[config.mk]
export PLATFORM = ihp-sg13g2
export DESIGN_NAME = l1_ctrl_flat
export DESIGN_NICKNAME = d
export VERILOG_FILES = /design/src/rtl/l1_pkg.sv /design/src/rtl/l1_ctrl_if.sv /design/src/rtl/l1_tag_array.sv /design/src/rtl/l1_ctrl.sv /design/src/flat_wrapper.sv
export SDC_FILE = /design/constraint.sdc
export NUM_CORES = 1
export LEC_CHECK = 0
export ABC_AREA = 1
export BUFFER_PORTS_ARGS = -buffer_cell sg13g2_buf_4
export CORE_MARGIN = 20
export CORE_UTILIZATION = 35
export DETAILED_ROUTE_END_ITERATION = 7
export GPL_TIMING_DRIVEN = 0
export PLACE_DENSITY_LB_ADDON = 0.3
export SYNTH_ARGS = -nofsm -noshare
export SYNTH_HDL_FRONTEND = slang
export SYNTH_HIERARCHICAL = 1
export SYNTH_SLANG_ARGS = --single-unit
[constraint.sdc]
create_clock -name clk -period 12.4 [get_ports clk]
set_input_delay 0.62 -clock clk [delete_from_list [all_inputs] [get_ports clk]]
set_output_delay 0.62 -clock clk [all_outputs]
set_load 0.1 [all_outputs]
[src/rtl/l1_pkg.sv]
// Shared types and geometry for the direct-mapped, write-through L1 controller.
// Geometry is fixed here so the packed line struct has concrete widths.
package l1_pkg;

    localparam int WORD_SIZE     = 32;
    localparam int L1_INDEX_BITS = 3;
    localparam int L1_TAG_BITS   = WORD_SIZE - L1_INDEX_BITS;
    localparam int L1_LINES      = 2 ** L1_INDEX_BITS;

    typedef enum logic [1:0] {
        IDLE,
        LOOKUP,
        L2_REQ,
        RESP
    } l1_state_e;

    typedef struct packed {
        logic                   valid;
        logic [L1_TAG_BITS-1:0] tag;
        logic [WORD_SIZE-1:0]   data;
    } l1_line_t;

    function automatic logic [L1_INDEX_BITS-1:0] addr_index(input logic [WORD_SIZE-1:0] addr);
        return addr[L1_INDEX_BITS-1:0];
    endfunction

    function automatic logic [L1_TAG_BITS-1:0] addr_tag(input logic [WORD_SIZE-1:0] addr);
        return addr[WORD_SIZE-1:L1_INDEX_BITS];
    endfunction

endpackage

[src/rtl/l1_ctrl_if.sv]
// CPU request/response handshake and L2 request bus seen by the L1 controller.
// The controller takes the slave side; the CPU/L2 environment takes the master side.
interface l1_ctrl_if;
    import l1_pkg::*;

    logic                 cpu_req_valid;
    logic                 cpu_req_ready;
    logic                 cpu_wr;
    logic [WORD_SIZE-1:0] cpu_addr;
    logic [WORD_SIZE-1:0] cpu_wdata;
    logic                 cpu_resp_valid;
    logic [WORD_SIZE-1:0] cpu_rdata;
    logic                 cpu_resp_hit;
    logic                 cpu_resp_err;
    logic                 l2_wr_en;
    logic [WORD_SIZE-1:0] l2_addr;
    logic [WORD_SIZE-1:0] l2_data;
    logic [WORD_SIZE-1:0] l2_data_out;
    logic                 l2_hit_or_miss;

    modport slave (
        input  cpu_req_valid, cpu_wr, cpu_addr, cpu_wdata, l2_data_out, l2_hit_or_miss,
        output cpu_req_ready, cpu_resp_valid, cpu_rdata, cpu_resp_hit, cpu_resp_err,
               l2_wr_en, l2_addr, l2_data
    );

    modport master (
        output cpu_req_valid, cpu_wr, cpu_addr, cpu_wdata, l2_data_out, l2_hit_or_miss,
        input  cpu_req_ready, cpu_resp_valid, cpu_rdata, cpu_resp_hit, cpu_resp_err,
               l2_wr_en, l2_addr, l2_data
    );

endinterface

[src/rtl/l1_tag_array.sv]
// One-word-per-line L1 storage: asynchronous read, single synchronous write port.
// Reset clears every line, which invalidates the whole cache.
module l1_tag_array
    import l1_pkg::*;
(
    input  logic                     clk,
    input  logic                     rst,
    input  logic [L1_INDEX_BITS-1:0] rd_index,
    output l1_line_t                 rd_line,
    input  logic                     wr_en,
    input  logic [L1_INDEX_BITS-1:0] wr_index,
    input  l1_line_t                 wr_line
);

    l1_line_t lines [L1_LINES];

    always_ff @(posedge clk or posedge rst) begin
        if (rst) begin
            for (int i = 0; i < L1_LINES; i++) begin
                lines[i] <= '0;
            end
        end else if (wr_en) begin
            lines[wr_index] <= wr_line;
        end
    end

    assign rd_line = lines[rd_index];

endmodule

[src/rtl/l1_ctrl.sv]
// Direct-mapped write-through L1 controller: read hits served locally, misses and writes go to L2.
// Optional hit/miss counters are built only when L1_STATS_EN is defined (ports tie to 0 otherwise).
module l1_ctrl
    import l1_pkg::*;
#(
    parameter int L2_LATENCY = 2
) (
    input  logic        clk,
    input  logic        rst,
    l1_ctrl_if.slave    bus,
    output logic [15:0] stat_hits,
    output logic [15:0] stat_misses
);

    localparam logic [3:0] LAST_CNT = 4'(L2_LATENCY - 1);

    l1_state_e                state;
    logic [3:0]               lat_cnt;
    logic                     req_wr;
    logic [WORD_SIZE-1:0]     req_addr;
    logic [WORD_SIZE-1:0]     req_wdata;
    logic [L1_INDEX_BITS-1:0] req_index;
    logic [L1_TAG_BITS-1:0]   req_tag;
    l1_line_t                 cur_line;
    l1_line_t                 fill_line;
    logic                     fill_en;
    logic                     l2_last;

    assign req_index         = addr_index(req_addr);
    assign req_tag           = addr_tag(req_addr);
    assign l2_last           = (state == L2_REQ) && (lat_cnt == LAST_CNT);
    assign bus.cpu_req_ready = (state == IDLE) && !rst;

    l1_tag_array u_tags (
        .clk      (clk),
        .rst      (rst),
        .rd_index (req_index),
        .rd_line  (cur_line),
        .wr_en    (fill_en),
        .wr_index (req_index),
        .wr_line  (fill_line)
    );

    // L1 update at the end of an L2 access: fill on read hit, allocate on accepted
    // write, drop a matching line when the write is rejected.
    always_comb begin
        fill_en         = 1'b0;
        fill_line.valid = 1'b1;
        fill_line.tag   = req_tag;
        fill_line.data  = bus.l2_data_out;
        if (l2_last) begin
            if (!req_wr) begin
                fill_en = bus.l2_hit_or_miss;
            end else if (bus.l2_hit_or_miss) begin
                fill_en        = 1'b1;
                fill_line.data = req_wdata;
            end else begin
                fill_en         = (cur_line.tag == req_tag);
                fill_line       = cur_line;
                fill_line.valid = 1'b0;
            end
        end
    end

    always_ff @(posedge clk or posedge rst) begin
        if (rst) begin
            state              <= IDLE;
            lat_cnt            <= '0;
            req_wr             <= 1'b0;
            req_addr           <= '0;
            req_wdata          <= '0;
            bus.cpu_resp_valid <= 1'b0;
            bus.cpu_rdata      <= '0;
            bus.cpu_resp_hit   <= 1'b0;
            bus.cpu_resp_err   <= 1'b0;
            bus.l2_wr_en       <= 1'b0;
            bus.l2_addr        <= '0;
            bus.l2_data        <= '0;
        end else begin
            case (state)
                IDLE: begin
                    if (bus.cpu_req_valid) begin
                        req_wr    <= bus.cpu_wr;
                        req_addr  <= bus.cpu_addr;
                        req_wdata <= bus.cpu_wdata;
                        state     <= LOOKUP;
                    end
                end
                LOOKUP: begin
                    if (!req_wr && cur_line.valid && (cur_line.tag == req_tag)) begin
                        bus.cpu_resp_valid <= 1'b1;
                        bus.cpu_rdata      <= cur_line.data;
                        bus.cpu_resp_hit   <= 1'b1;
                        bus.cpu_resp_err   <= 1'b0;
                        state              <= RESP;
                    end else begin
                        lat_cnt      <= '0;
                        bus.l2_addr  <= req_addr;
                        bus.l2_data  <= req_wdata;
                        bus.l2_wr_en <= req_wr;
                        state        <= L2_REQ;
                    end
                end
                // L2 request is held stable; the edge ending the last cycle samples the reply.
                L2_REQ: begin
                    if (lat_cnt == LAST_CNT) begin
                        bus.l2_wr_en       <= 1'b0;
                        bus.cpu_resp_valid <= 1'b1;
                        bus.cpu_resp_hit   <= 1'b0;
                        bus.cpu_resp_err   <= !bus.l2_hit_or_miss;
                        bus.cpu_rdata      <= (!req_wr && bus.l2_hit_or_miss) ? bus.l2_data_out : '0;
                        state              <= RESP;
                    end else begin
                        lat_cnt <= lat_cnt + 4'd1;
                    end
                end
                RESP: begin
                    bus.cpu_resp_valid <= 1'b0;
                    state              <= IDLE;
                end
                default: state <= IDLE;
            endcase
        end
    end

`ifdef L1_STATS_EN
    logic [15:0] hit_cnt;
    logic [15:0] miss_cnt;

    // Saturating counters sampled during the response cycle.
    always_ff @(posedge clk or posedge rst) begin
        if (rst) begin
            hit_cnt  <= '0;
            miss_cnt <= '0;
        end else if (state == RESP) begin
            if (bus.cpu_resp_hit && (hit_cnt != 16'hFFFF)) begin
                hit_cnt <= hit_cnt + 16'd1;
            end
            if (!req_wr && !bus.cpu_resp_hit && (miss_cnt != 16'hFFFF)) begin
                miss_cnt <= miss_cnt + 16'd1;
            end
        end
    end

    assign stat_hits   = hit_cnt;
    assign stat_misses = miss_cnt;
`else
    assign stat_hits   = '0;
    assign stat_misses = '0;
`endif

endmodule

[src/flat_wrapper.sv]
// flat-port wrapper written by rule: the top's interface ports become plain ports
module l1_ctrl_flat import l1_pkg::*;
#(
    parameter int L2_LATENCY = 2
)
  (clk, rst, stat_hits, stat_misses, bus_cpu_req_valid, bus_cpu_wr, bus_cpu_addr, bus_cpu_wdata, bus_l2_data_out, bus_l2_hit_or_miss, bus_cpu_req_ready, bus_cpu_resp_valid, bus_cpu_rdata, bus_cpu_resp_hit, bus_cpu_resp_err, bus_l2_wr_en, bus_l2_addr, bus_l2_data);
  l1_ctrl_if bus_i ();
  input  logic clk;
  input  logic rst;
  output logic [15:0] stat_hits;
  output logic [15:0] stat_misses;
  input wire logic [$bits(bus_i.cpu_req_valid)-1:0] bus_cpu_req_valid;
  input wire logic [$bits(bus_i.cpu_wr)-1:0] bus_cpu_wr;
  input wire logic [$bits(bus_i.cpu_addr)-1:0] bus_cpu_addr;
  input wire logic [$bits(bus_i.cpu_wdata)-1:0] bus_cpu_wdata;
  input wire logic [$bits(bus_i.l2_data_out)-1:0] bus_l2_data_out;
  input wire logic [$bits(bus_i.l2_hit_or_miss)-1:0] bus_l2_hit_or_miss;
  output wire logic [$bits(bus_i.cpu_req_ready)-1:0] bus_cpu_req_ready;
  output wire logic [$bits(bus_i.cpu_resp_valid)-1:0] bus_cpu_resp_valid;
  output wire logic [$bits(bus_i.cpu_rdata)-1:0] bus_cpu_rdata;
  output wire logic [$bits(bus_i.cpu_resp_hit)-1:0] bus_cpu_resp_hit;
  output wire logic [$bits(bus_i.cpu_resp_err)-1:0] bus_cpu_resp_err;
  output wire logic [$bits(bus_i.l2_wr_en)-1:0] bus_l2_wr_en;
  output wire logic [$bits(bus_i.l2_addr)-1:0] bus_l2_addr;
  output wire logic [$bits(bus_i.l2_data)-1:0] bus_l2_data;
  assign bus_i.cpu_req_valid = bus_cpu_req_valid;
  assign bus_i.cpu_wr = bus_cpu_wr;
  assign bus_i.cpu_addr = bus_cpu_addr;
  assign bus_i.cpu_wdata = bus_cpu_wdata;
  assign bus_i.l2_data_out = bus_l2_data_out;
  assign bus_i.l2_hit_or_miss = bus_l2_hit_or_miss;
  assign bus_cpu_req_ready = bus_i.cpu_req_ready;
  assign bus_cpu_resp_valid = bus_i.cpu_resp_valid;
  assign bus_cpu_rdata = bus_i.cpu_rdata;
  assign bus_cpu_resp_hit = bus_i.cpu_resp_hit;
  assign bus_cpu_resp_err = bus_i.cpu_resp_err;
  assign bus_l2_wr_en = bus_i.l2_wr_en;
  assign bus_l2_addr = bus_i.l2_addr;
  assign bus_l2_data = bus_i.l2_data;
  l1_ctrl #(.L2_LATENCY(L2_LATENCY)) u_core (.clk(clk), .rst(rst), .bus(bus_i), .stat_hits(stat_hits), .stat_misses(stat_misses));
endmodule
# ---- After elaboration in Yosys (flattened, before gate mapping)
# Index checks and enable logic that the tools add are counted.
dict set report word_totals {
  n_memories 0
  latchBits 0
  word_cells 104
  romBits 0
  out_inout_bits 133
  mem_bits_rw 0
  register_bits 667
}
dict set report op_classes {
  mux 34
  multipliers 0
  n_lt_le_gt_ge 2
  bitwise 2
  eq_ne 10
  shifts 0
  add_sub_neg 1
  reduce_logical 19
  div_mod_pow 0
}
# operator n
set op_table {}
lappend op_table {{496-bit bitwise mux} 1}
lappend op_table {{62-bit two-way mux} 5}
lappend op_table {{62-bit binary-select mux with 3-bit select} 1}
lappend op_table {{62-bit demux with 3-bit select} 1}
lappend op_table {{32-bit two-way mux} 4}
lappend op_table {{32-bit case mux with 2 select lines} 1}
lappend op_table {{30-bit two-way mux} 1}
lappend op_table {{29-bit equality test} 1}
lappend op_table {{3-bit AND reduction} 4}
lappend op_table {{1-bit two-way mux} 10}
lappend op_table {{4-bit two-way mux} 2}
lappend op_table {{2-bit inequality test (second input constant)} 4}
lappend op_table {{2-bit case mux with 4 select lines} 1}
lappend op_table {{4-bit case mux with 2 select lines} 1}
lappend op_table {{1-bit logical AND} 6}
lappend op_table {{1-bit case mux with 2 select lines} 3}
lappend op_table {{2-bit AND reduction} 3}
lappend op_table {{4-bit by 1-bit adder with 4-bit output (second input constant)} 1}
lappend op_table {{2-bit equality test (second input constant)} 2}
lappend op_table {{4-bit by 1-bit equality test with 1-bit output (second input constant)} 1}
lappend op_table {{4-bit greater-or-equal comparator (second input constant)} 1}
lappend op_table {{4-bit by 1-bit less-than comparator with 1-bit output (second input constant)} 1}
lappend op_table {{2-bit two-way mux} 2}
lappend op_table {{3-bit inverter with 4-bit output} 1}
lappend op_table {{8 further kinds} 10}

# ---- Depth between registers and ports, before layout
# Gate-level depths: netlist (run 1).
dict set report logic_depth {
  depth_word 8
  depth_mapped 26
  mapped_depth_nobuf 21
}

# ---- By module
# The synthesis (run 1) kept the hierarchy.
# mod cells_each seq_area_each_um2 area_per_inst_um2 instances
set by_module_without_submodules {}
lappend by_module_without_submodules {l1_tag_array 3202 24298.4 47871.1 1}
lappend by_module_without_submodules {l1_ctrl 1039 8377.1 16092.5 1}

# ---- Worst setup path after synthesis (run 1)
# Ideal clock, no wire load.
dict set report synth_timing {
  kind {register to register}
  start {register u_core.req_addr[2]}
  end {register u_core/u_tags/lines[100] (netlist name)}
  arrival_time_ps 1917
  required_ps 12272
  path_buffers 6
  path_stages_with_launch 24
  slack_ps 10356
  synth_period_minus_slack_ps 2044
  cell_sequence {dfrbpq_1 > buf_8 > buf_8 > buf_4 > nand2_1 > nand3_1 > nand2_1 > nand2_1 > nand2_1 > nor2b_1 > nor2_1 > nand2_1 > nor2_1 > nand2_1 > nor2_2 > and2_1 > nand2_1 > o21ai_1 > nor2b_2 > nand2b_2 > buf_8 > buf_16 > buf_16 > o21ai_1}
}
# item line
set synth_rtl {}
lappend synth_rtl {{start: declaration} l1_ctrl.sv:20} ;# logic [WORD_SIZE-1:0] req_addr;
lappend synth_rtl {{start signal: assignment} l1_ctrl.sv:84} ;# req_addr <= bus.cpu_addr;
lappend synth_rtl {{end signal: indexed assignment} l1_tag_array.sv:23} ;# lines[wr_index] <= wr_line;
lappend synth_rtl {{end: declaration} l1_tag_array.sv:15} ;# l1_line_t lines [L1_LINES];

==> qor.yml, run 1 <==
antenna_found_initial: 2
grt-ovfl-total: 0
yosys_most_used_dff: "dfrbpq_1"
critical_path_depth: 27
reg2regPathDepth: 27
clockBufferDepth: 3
stdcell_area_um2: 74990
cp_common_cell: "nand2_1"
routed_wl_mm: 178.0
slew_headroom_pct: 68.93
fin_ws_ns: 7.525
failed_checks: "fanout limit"
detail_route.wl_per_cell_um: 35.87
switchingPower_mw: 3.406
die_w_um: 467.5
drive_gt1_share_pct: 12.24
synth_compound_area_share_pct: 10.85
tightest_slew_ns: 0.7791
cellLeakagePower_nw: 7083
cts_hold_buf: 0
drt_iter0_markers: 1785
dr.pass1.iters: 5
yosysSeqAreaShare_pct: 51.08
synthToLayoutAreaGrowth_pct: 17.24
synth_top_area_cell: "dfrbpq_1"
rsz0062_at_grt: "no"
ctsHtreeMaxLevel: 4
cts_buffers: 101
worstPathArrival_ns: 5.08
cpLargestDelayFamily: "buffers and inverters"
place_ws_ns: 7.539
synth.most_common_cell: "nand2_1"
worstSetupPathType: "reg -> reg"
final-seq-area_um2: 32680
yosysUniqueCellTypes: 26
syn_area_um2: 63960
vdd_drop_max_mv: 6.991
p_sw_share_pct: 33.32
dr_wl_metal3_mm: 80.53
dp_hpwl_mm: 141.9
holdWs_ns: 0.2863
synthTopCellsByCount: "nand2_1, dfrbpq_1, o21ai_1"
yosysWarnings: 5
nets: 5050
seqPwrFrac_pct: 44.2
initial_utilization_pct: 35.37
hold_viol: 0
power.density_nw_per_um2: 136.3
synth_top_area_share_pct: 51.08
avgSynthCellArea_um2: 15.08
cp_data_required_time_ns: 12.61
synth_area_leaders: "dfrbpq_1, nand2_1, o21ai_1"
internal_power_mw: 6.811
root_buffer: "buf_16"
grt_pass1_wl_mm: 253.2
worstHoldPathCells: 2
synth_comb_area_leader: "simple AND/OR/NAND/NOR gates"
grt_pass1_vias: 30460
viasPerCell: 6.144
drc_errors: 0
cpMaxStageDelayCell: "buf_1"
row_count: 112
metal4_length_mm: 7.263
grt_usage_pct: 10.37
end_kind: "flop"
period_needed_ns: 4.875
place_area_um2: 69810
cts_tree: "done"
cts_setup_buffers: 0
syn_inst: 4241
max_freq_mhz: 205.1
cts_sinks: 667
ant_nets: 0
power_mw: 10.22
ctsResizeCount: 0
finalCritPeriodShare_pct: 39.32
comb_power_share_pct: 35.9
synthSimpleGateAreaFrac_pct: 24.61
regToRegSetupSlack_ns: 7.52
vias: 30480
cp-start-kind: "flop"
cap_violations: 0
die-area_um2: 218600
status: "finished, violations left"
slowest_delay_ns: 0.44
finalMaxSlewViolations: 0
crit_buf_inv: 11
port_buffers: 201
synth_mux_area_share_pct: 0
clk_pin_slew_ns: 0.02
num-fill-cells: 11250
drv_fanout: 1
skew_ns: 0.01137
io_pins: 234
taps: 0
synth_xor_area_share_pct: 0.5219
setup_viol: 0
globalplace.congestion: 0.4794
worstSkewPairLatency_ns: 0.36
multi_input_area_um2: 23020
fp.dieH_um: 467.5
wl_metal2_mm: 90.14
synth-seq-cells: 667
hold_path_class: "reg -> reg"
cp_max_fo: 8
p_clk_share_pct: 19.9
coreArea_um2: 180900
grt_max_degree: 17
==> worst register-to-register path, stage by stage, from the launching register on <==
cell and delay, ns:
dfrbpq_1 0.28, buf_8 0.15, inv_4 0.07, buf_16 0.09, buf_1 0.37, buf_8 0.19, buf_1 0.33, nand2_1 0.15
nand3_1 0.06, nand2_1 0.06, nand2_1 0.05, nand2_1 0.10, xnor2_1 0.27, nand2_1 0.19, nor2_1 0.09, nand2_1 0.10
nor2_2 0.21, and2_1 0.16, nand2_1 0.06, o21ai_1 0.16, nor2b_2 0.27, nand2b_2 0.08, buf_8 0.12, buf_16 0.09
buf_1 0.44, buf_16 0.21, buf_1 0.22, o21ai_1 0.15
==> logic make-up (layout without fill, tap and decap cells) <==
logic type,Yosys count,in the layout
buffers and inverters,761,1449
AND/OR/NAND/NOR,2030,2030
other,1,33
AO/OA/AOI/OAI,759,759
XOR/XNOR,23,23
flip-flops,667,667
==> metal layers <==
metal	share of wire (%)	global-route usage, %
Metal3	45	17.12
Metal5	0.010	0
Metal4	4.1	0.4689
Metal2	51	24.61
==> path summary, 6_finish.rpt <==
path	startpoint	to
setup reg to reg	u_core/req_addr[2]	u_core/u_tags/lines[119]
min in group asynchronous	rst	u_core/u_tags/lines[98]
hold reg to reg	u_core/u_tags/lines[447]	u_core/u_tags/lines[447]
max in group asynchronous	rst	u_core/bus.cpu_rdata[15]
setup / recovery	u_core/req_addr[2]	u_core/u_tags/lines[119]
hold / removal	u_core/u_tags/lines[447]	u_core/u_tags/lines[447]
==> state kept, by name, summed over array words and instances (netlist names), 2 cells and up <==
register	count
u_core/state	2
u_core/req_wdata	32
u_core/bus.cpu_rdata	32
u_core/u_tags/lines	496
u_core/bus.l2_data	32
u_core/lat_cnt	4
u_core/bus.l2_addr	32
u_core/req_addr	32
==> layout by cell type (no fill, tap or decap), drive strengths merged <==
cell type  netlist  final
tielo            1     32
nand2         1380   1380
xor2             2      2
o21ai          536    536
and2             1      1
nand3          196    196
inv            457    457
buf            304    992
dfrbpq         667    667
xnor2           21     21
nor2           223    223
nor2b           69     69
a21oi          191    191
antennanp        0      1
a22oi           32     32
nand2b         160    160
nor4             1      1
==> cell type report <==
type,count,share of cell area [%]
Tie cell,32,0.3097
Clock buffer,114,6.896
Inverter,457,3.373
Buffer,304,7.648
Antenna cell,1,0.007258
Timing Repair Buffer,574,7.500
Sequential cell,667,43.57
Multi-Input combinational cell,2812,30.69
==> through the flow <==
stage               TNS [ns]  std cells  utilization [%]
floorplan                  0       4272                -
global placement     -223.07       4473            37.10
detailed placement         0       4846            38.60
CTS                        0       4960            41.46
global route               0       4960            41.46
finish                     0       4961            41.46
==> power groups by stage <==
| stage | clock, mW | sequential [mW] | combinational (mW) |
|---|---|---|---|
| floorplan | 0 | 5.05 | 1.95 |
| global placement | 0 | 4.64 | 3.45 |
| detailed placement | 0 | 4.53 | 3.66 |
| global route | 2.11 | 4.58 | 4.01 |
| finish | 2.04 | 4.52 | 3.67 |
| CTS | 2.03 | 4.51 | 3.68 |
(Power assumes the default switching activity.)
==> inputs of run 2 (changes only) <==
==> constraint.sdc (replaced) <==
create_clock -name clk -period 4.3 [get_ports clk]
set_input_delay 0.215 -clock clk [delete_from_list [all_inputs] [get_ports clk]]
set_output_delay 0.215 -clock clk [all_outputs]
set_load 0.1 [all_outputs]
==> run 2 against run 1 <==
Compared with the run above: the run still ends with fanout limit unresolved; worst setup slack got worse by 7.2 ns; final cell count increased by 1.4%; critical path depth increased by 1; sequential share of layout area down 0.69 points; final area grew 1.6%; worst hold slack worse by 0.20 ns; routed wire length up 0.41%; via count is 0.73% higher; flip-flop and latch count did not move; clock skew fell by 0.0015 ns; fmax rose by 22%; highest routed layer unchanged.
==> qor.yml, run 2 (same netlist as run 1, synthesis figures left out) <==
hold_viol: 0  # unchanged
cellLeakagePower_nw: 7026  # -0.80%
cp_common_cell: "nand2_1"
num-fill-cells: 11220  # -0.25%
port_buffers: 201  # unchanged
cts_tree: "done"
clockBufferDepth: 3  # unchanged
io_pins: 234  # unchanged
power_mw: 29.52  # +190%
min-delay-start: "bus_cpu_addr[19]"
ant_nets: 0  # unchanged
tightest_slew_ns: 0.6439  # -0.1353 ns
failed_checks: "fanout limit"
hold_path_class: "in -> reg"
cts_sinks: 667  # unchanged
cp-start-kind: "flop"
row_count: 112  # unchanged
finalCritPeriodShare_pct: 92.85  # +54 points
worstSkewPairLatency_ns: 0.36  # about the same
diodes: 0  # -1
ctsHtreeMaxLevel: 4  # unchanged
grt_usage_pct: 10.42  # +0.044 points
cts_buffers: 101  # unchanged
r2r-end: "u_core/u_tags/lines[494]"
max_freq_mhz: 250.5  # +22%
vdd_drop_max_mv: 23.22  # +230%
nets: 5119  # +1.4%
cp_max_fo: 8  # unchanged
globalplace.congestion: 0.4810  # +0.33%
fp.dieH_um: 467.5  # unchanged
root_buffer: "buf_16"
wl_metal2_mm: 91.60  # +1.6%
regToRegSetupSlack_ns: 0.31  # -7.22 ns
vias: 30700  # +0.73%
power.density_nw_per_um2: 387.4  # +180%
die_w_um: 467.5  # unchanged
cp_data_required_time_ns: 4.51  # -8.10 ns
stdcell_area_um2: 76200  # +1.6%
grt-ovfl-total: 0  # unchanged
viasPerCell: 6.105  # -0.63%
drt_iter0_markers: 1734  # -2.9%
detail_route.wl_per_cell_um: 35.53  # -0.95%
finalMaxSlewViolations: 0  # unchanged
worstHoldPathCells: 3  # +1
cpMaxStageDelayCell: "dfrbpq_1"
synthToLayoutAreaGrowth_pct: 19.13
slew_headroom_pct: 74.32  # +5.4 points
clk_pin_slew_ns: 0.03  # about the same
grt_max_degree: 17  # unchanged
antenna_found_initial: 1  # -1
final_common_cell: "nand2_1"
metal4_length_mm: 5.987  # -18%
slowest_delay_ns: 0.32  # -0.12 ns
grt_pass1_wl_mm: 255.0  # +0.71%
coreArea_um2: 180900  # unchanged
drive_gt1_share_pct: 12.73  # +0.49 points
dr_wl_metal3_mm: 81.03  # +0.62%
reg2reg_from: "u_core/req_addr[2]"
cap_violations: 0  # unchanged
whs_endpoint: "u_core/req_addr[19]"
largest_register: "u_core/u_tags/lines"
worstPathArrival_ns: 4.20  # -0.88 ns
grt_pass1_vias: 30820  # +1.2%
dr.pass1.iters: 4  # -1
period_needed_ns: 3.993  # -0.8825 ns
reg2regPathDepth: 28  # +3.7%
drv_fanout: 1  # unchanged
initial_utilization_pct: 35.37  # unchanged
place_area_um2: 69830  # about the same
dp_hpwl_mm: 141.7  # -0.17%
setup_viol: 0  # unchanged
worstSetupPathType: "reg -> reg"
routed_wl_mm: 178.7  # +0.41%
status: "finished, violations left"
taps: 0  # unchanged
die-area_um2: 218600  # unchanged
skew_ns: 0.009902  # -0.001468 ns
layout_common_cells: "nand2_1, dfrbpq_1, o21ai_1"
end_kind: "flop"
largest_register_ffs: 496  # unchanged
drc_errors: 0  # unchanged
## run 2: through the flow
| step | hold WS (ns) | cells | setup slack, ns | utilization [%] | TNS, ns |
|---|---|---|---|---|---|
| floorplan | 0.2648 | 4272 | 0.9706 | - | 0 |
| finish | 0.09037 | 5029 | 0.3073 | 42.13 | 0 |
| CTS | 0.001120 | 5024 | 0.01068 | 42.06 | 0 |
| global placement | 0.2743 | 4473 | -0.8531 | 37.11 | -103.82 |
| detailed placement | 0.2779 | 4847 | -0.7156 | 38.61 | -183.02 |
| global route | 0.01423 | 5029 | -0.01458 | 42.13 | -0.03448 |
## run 2: timing repair
item	in CTS	in global routing
gates resized for setup	23	15
hold buffers	62	2
endpoints found under the setup margin	508	369
pin swaps	1	6
cloned	0	0
setup buffers	1	3
endpoints found under the hold margin	62	2
## run 2: how the worst max path moves through the flow
stage	start	to	slack, ns	cells past startpoint
6_report	u_core/req_addr[2]	u_core/u_tags/lines[494]	0.31	28
5_1_grt	u_core/req_addr[2]	u_core/u_tags/lines[218]	-0.01	28
4_1_cts	u_core/req_addr[1]	u_core/u_tags/lines[489]	0.01	24
3_5_place_dp	u_core/req_addr[2]	u_core/bus.l2_data[27]	-0.72	25
3_3_place_gp	rst	u_core/req_addr[24]	-0.85	2
2_1_floorplan	rst	u_core/bus.cpu_rdata[0]	0.97	1
## run 2: final cells by class
cell class / instances / area (um2) / share of cell area, %
tie: 32 / 232.2 / 0.3048
timing repair buffer: 643 / 6829 / 8.962
buffer: 304 / 5735 / 7.526
sequential: 667 / 32680 / 42.88
inverter: 457 / 2538 / 3.331
clock buffer: 114 / 5171 / 6.786
multi-input combinational: 2812 / 23020 / 30.21
## run 2: where the power goes
group          switching, mW  internal, mW
sequential             0.900          12.1
combinational           6.93          3.71
clock                   2.01          3.85
total                   9.84          19.7
## run 2: layer usage
layer,GRT usage [%],vias to the layer above,part of all wire (%)
Metal1,-,15320,-
Metal2,24.81,14740,51
Metal3,17.27,635,45
Metal4,0.2772,8,3.4
Metal5,0,-,0.033
## run 2: critical path: cells and delay by family, from the launching register on
kind / cells / cell delay, ns
AO/OA/AOI/OAI: 3 / 0.43
XOR/XNOR: 1 / 0.25
buffers and inverters: 12 / 1.79
flip-flops: 1 / 0.32
AND/OR/NAND/NOR: 12 / 1.06
==> inputs of run 3 (changes only) <==
--- a/config.mk
+++ b/config.mk
@@ -14,5 +14,4 @@
 export PLACE_DENSITY_LB_ADDON = 0.3
 export SYNTH_ARGS = -nofsm -noshare
 export SYNTH_HDL_FRONTEND = slang
-export SYNTH_HIERARCHICAL = 1
 export SYNTH_SLANG_ARGS = --single-unit
==> run 3 against run 2 <==
Compared with the run above: the flow still finishes with violations (fanout limit); critical path depth up 2; clock-buffer cell count did not move; routed wire length grew 11%; worst hold slack about the same; sequential share of layout area up 0.61 points; core utilization grew 0.16 points; via count increased by 3.7%; register-to-register slack worse by 0.02 ns; clock power is essentially flat; combinational power is 20% lower; non-clock buffer count increased by 108; synthesized cell count fell by 6.6%; largest cell class unchanged.
==> qor.yml, run 3 <==
synthToLayoutAreaGrowth_pct: 19.62
setup_viol: 0  # unchanged
cpMaxStageDelayCell: "buf_1"
die_w_um: 463.6  # -0.83%
end_kind: "flop"
antenna_found_initial: 1  # unchanged
dr_wl_metal3_mm: 91.83  # +13%
r2r-end: "u_core.u_tags.lines[447]"
worstSetupPathType: "reg -> reg"
drc_errors: 0  # unchanged
root_buffer: "buf_16"
die-area_um2: 214900  # -1.7%
grt_pass1_vias: 31440  # +2.0%
drv_fanout: 1  # unchanged
cap_violations: 0  # unchanged
syn_inst: 3959  # -6.6%
cts_buffers: 101  # unchanged
synth-seq-cells: 667  # unchanged
port_buffers: 200  # -0.50%
whs_endpoint: "u_core.req_addr[11]"
hold_path_class: "in -> reg"
synth_top_area_cell: "dfrbpq_1"
slowest_delay_ns: 0.29  # -0.03 ns
reg2regPathDepth: 30  # +7.1%
taps: 0  # unchanged
worstSkewPairLatency_ns: 0.36  # about the same
synth.most_common_cell: "nand2_1"
grt_pass1_wl_mm: 278.8  # +9.3%
globalplace.congestion: 0.5164  # +7.4%
cp_common_cell: "nand2_1"
finalCritPeriodShare_pct: 93.40  # +0.55 points
cts_tree: "done"
final-seq-area_um2: 32680  # unchanged
slew_headroom_pct: 79.55  # +5.2 points
fp.dieH_um: 463.6  # -0.83%
min-delay-start: "bus_cpu_addr[11]"
yosysSeqAreaShare_pct: 52.03  # +0.94 points
grt_max_degree: 17  # unchanged
wl_metal2_mm: 92.03  # +0.47%
cellLeakagePower_nw: 6936  # -1.3%
vdd_drop_max_mv: 13.16  # -43%
largest_register: "u_core.u_tags.lines"
power_mw: 26.33  # -11%
drive_gt1_share_pct: 15.58  # +2.9 points
clk_pin_slew_ns: 0.03  # about the same
cp_data_required_time_ns: 4.53  # +0.02 ns
nets: 4858  # -5.1%
avgSynthCellArea_um2: 15.87  # +5.2%
metal4_length_mm: 14.70  # +150%
reg2reg_from: "u_core.req_addr[0]"
yosysUniqueCellTypes: 32  # +23%
grt-ovfl-total: 0  # unchanged
yosysWarnings: 1  # -4
synthTopCellsByCount: "nand2_1, dfrbpq_1, nand3_1"
synth_area_leaders: "dfrbpq_1, nand2_1, nand3_1"
clockBufferDepth: 3  # unchanged
rsz0062_at_grt: "no"
largest_register_ffs: 496  # unchanged
max_freq_mhz: 249.0  # -0.58%
io_pins: 234  # unchanged
initial_utilization_pct: 35.36  # about the same
cts_sinks: 667  # unchanged
power.density_nw_per_um2: 350.4  # -9.5%
vias: 31830  # +3.7%
multi_input_area_um2: 23100  # +0.35%
row_count: 111  # -0.89%
regToRegSetupSlack_ns: 0.28  # -0.02 ns
viasPerCell: 6.675  # +9.3%
dp_hpwl_mm: 153.8  # +8.6%
coreArea_um2: 177600  # -1.8%
yosys_most_used_dff: "dfrbpq_1"
detail_route.wl_per_cell_um: 41.77  # +18%
synth_top_area_share_pct: 52.03  # +0.94 points
ctsHtreeMaxLevel: 4  # unchanged
worstHoldPathCells: 3  # unchanged
final_common_cell: "nand2_1"
period_needed_ns: 4.016  # +0.02345 ns
grt_usage_pct: 11.76  # +1.3 points
status: "finished, violations left"
dr.pass1.iters: 6  # +2
worstPathArrival_ns: 4.25  # +0.05 ns
layout_common_cells: "nand2_1, dfrbpq_1, nand3_1"
cp-start-kind: "flop"
routed_wl_mm: 199.2  # +11%
num-fill-cells: 10840  # -3.4%
diodes: 0  # unchanged
skew_ns: 0.01437  # +0.004465 ns
cp_max_fo: 8  # unchanged
fin_ws_ns: 0.2839  # -0.02345 ns
ant_nets: 0  # unchanged
drt_iter0_markers: 2363  # +36%
tightest_slew_ns: 0.5127  # -0.1312 ns
syn_area_um2: 62810  # -1.8%
place_ws_ns: -1.395  # -0.6795 ns
failed_checks: "fanout limit"
finalMaxSlewViolations: 0  # unchanged
hold_viol: 0  # unchanged
run 3: power by group:
| part | internal [mW] | switching, mW | total [mW] |
|---|---|---|---|
| combinational | 2.52 | 5.92 | 8.44 |
| sequential | 11.3 | 0.745 | 12.0 |
| clock | 3.85 | 2.02 | 5.88 |
run 3: kinds of logic (layout without fill, tap and decap cells):
kind of cell	count (synthesis)	count (layout)	synth area share, %
XOR/XNOR	7	7	0.1618
other	1	32	0.01156
flip-flops	667	667	52.03
buffers and inverters	493	1271	11.19
AND/OR/NAND/NOR	2384	2384	30.27
AO/OA/AOI/OAI	407	407	6.338
run 3: area by class of cell:
type,count,area share [%]
Clock buffer,114,6.883
Timing Repair Buffer,664,9.211
Multi-Input combinational cell,2798,30.75
Tie cell,32,0.3091
Inverter,102,0.8211
Buffer,391,8.539
Sequential cell,667,43.49
run 3: per-stage QoR:
step / hold slack [ns] / cells / area [um2] / util (%) / TNS [ns]
2_1_floorplan: 0.2626 / 3990 / 63040 / - / 0
3_3_place_gp: 0.2747 / 4190 / 65940 / 37.12 / -231.29
3_5_place_dp: 0.2768 / 4589 / 68840 / 38.75 / -453.12
4_1_cts: 0.006664 / 4766 / 75080 / 42.27 / 0
5_1_grt: 0.001245 / 4768 / 75130 / 42.30 / 0
6_report: 0.09071 / 4768 / 75130 / 42.30 / 0
run 3: worst max-delay path, delay by kind of cell, from the launching register on:
kind,cells,cell delay [ns]
buf+inv,15,2.32
flops,1,0.21
xor+xnor,1,0.22
compound gates,1,0.13
simple gates,13,0.99
run 3: metal layers:
| metal | track usage, % | part of all wire, % |
|---|---|---|
| Metal2 | 27.18 | 46 |
| Metal3 | 19.62 | 46 |
| Metal5 | 0.09560 | 0.31 |
| Metal4 | 0.8972 | 7.4 |
run 3: timing repair:
action                                 in CTS  in global routing
pin swaps                                   1                  2
hold buffers                               60                  0
setup buffers                               3                  2
setup endpoints to repair                 484                279
resized for setup                          19                 11
endpoints found under the hold margin      60                  0
run 3: worst max path at each step:
stage / end / slack (ns) / from / depth (start not counted)
finish: u_core.u_tags.lines[447] / 0.28 / u_core.req_addr[0] / 30
global placement: u_core.bus.l2_addr[5] / -0.53 / rst / 2
detailed placement: u_core.u_tags.lines[227] / -1.40 / u_core.req_addr[0] / 28
floorplan: u_core.bus.cpu_rdata[0] / 1.03 / rst / 1
global route: u_core.u_tags.lines[396] / 0.06 / u_core.req_addr[0] / 30
CTS: u_core.u_tags.lines[362] / 0.05 / u_core.req_addr[0] / 28
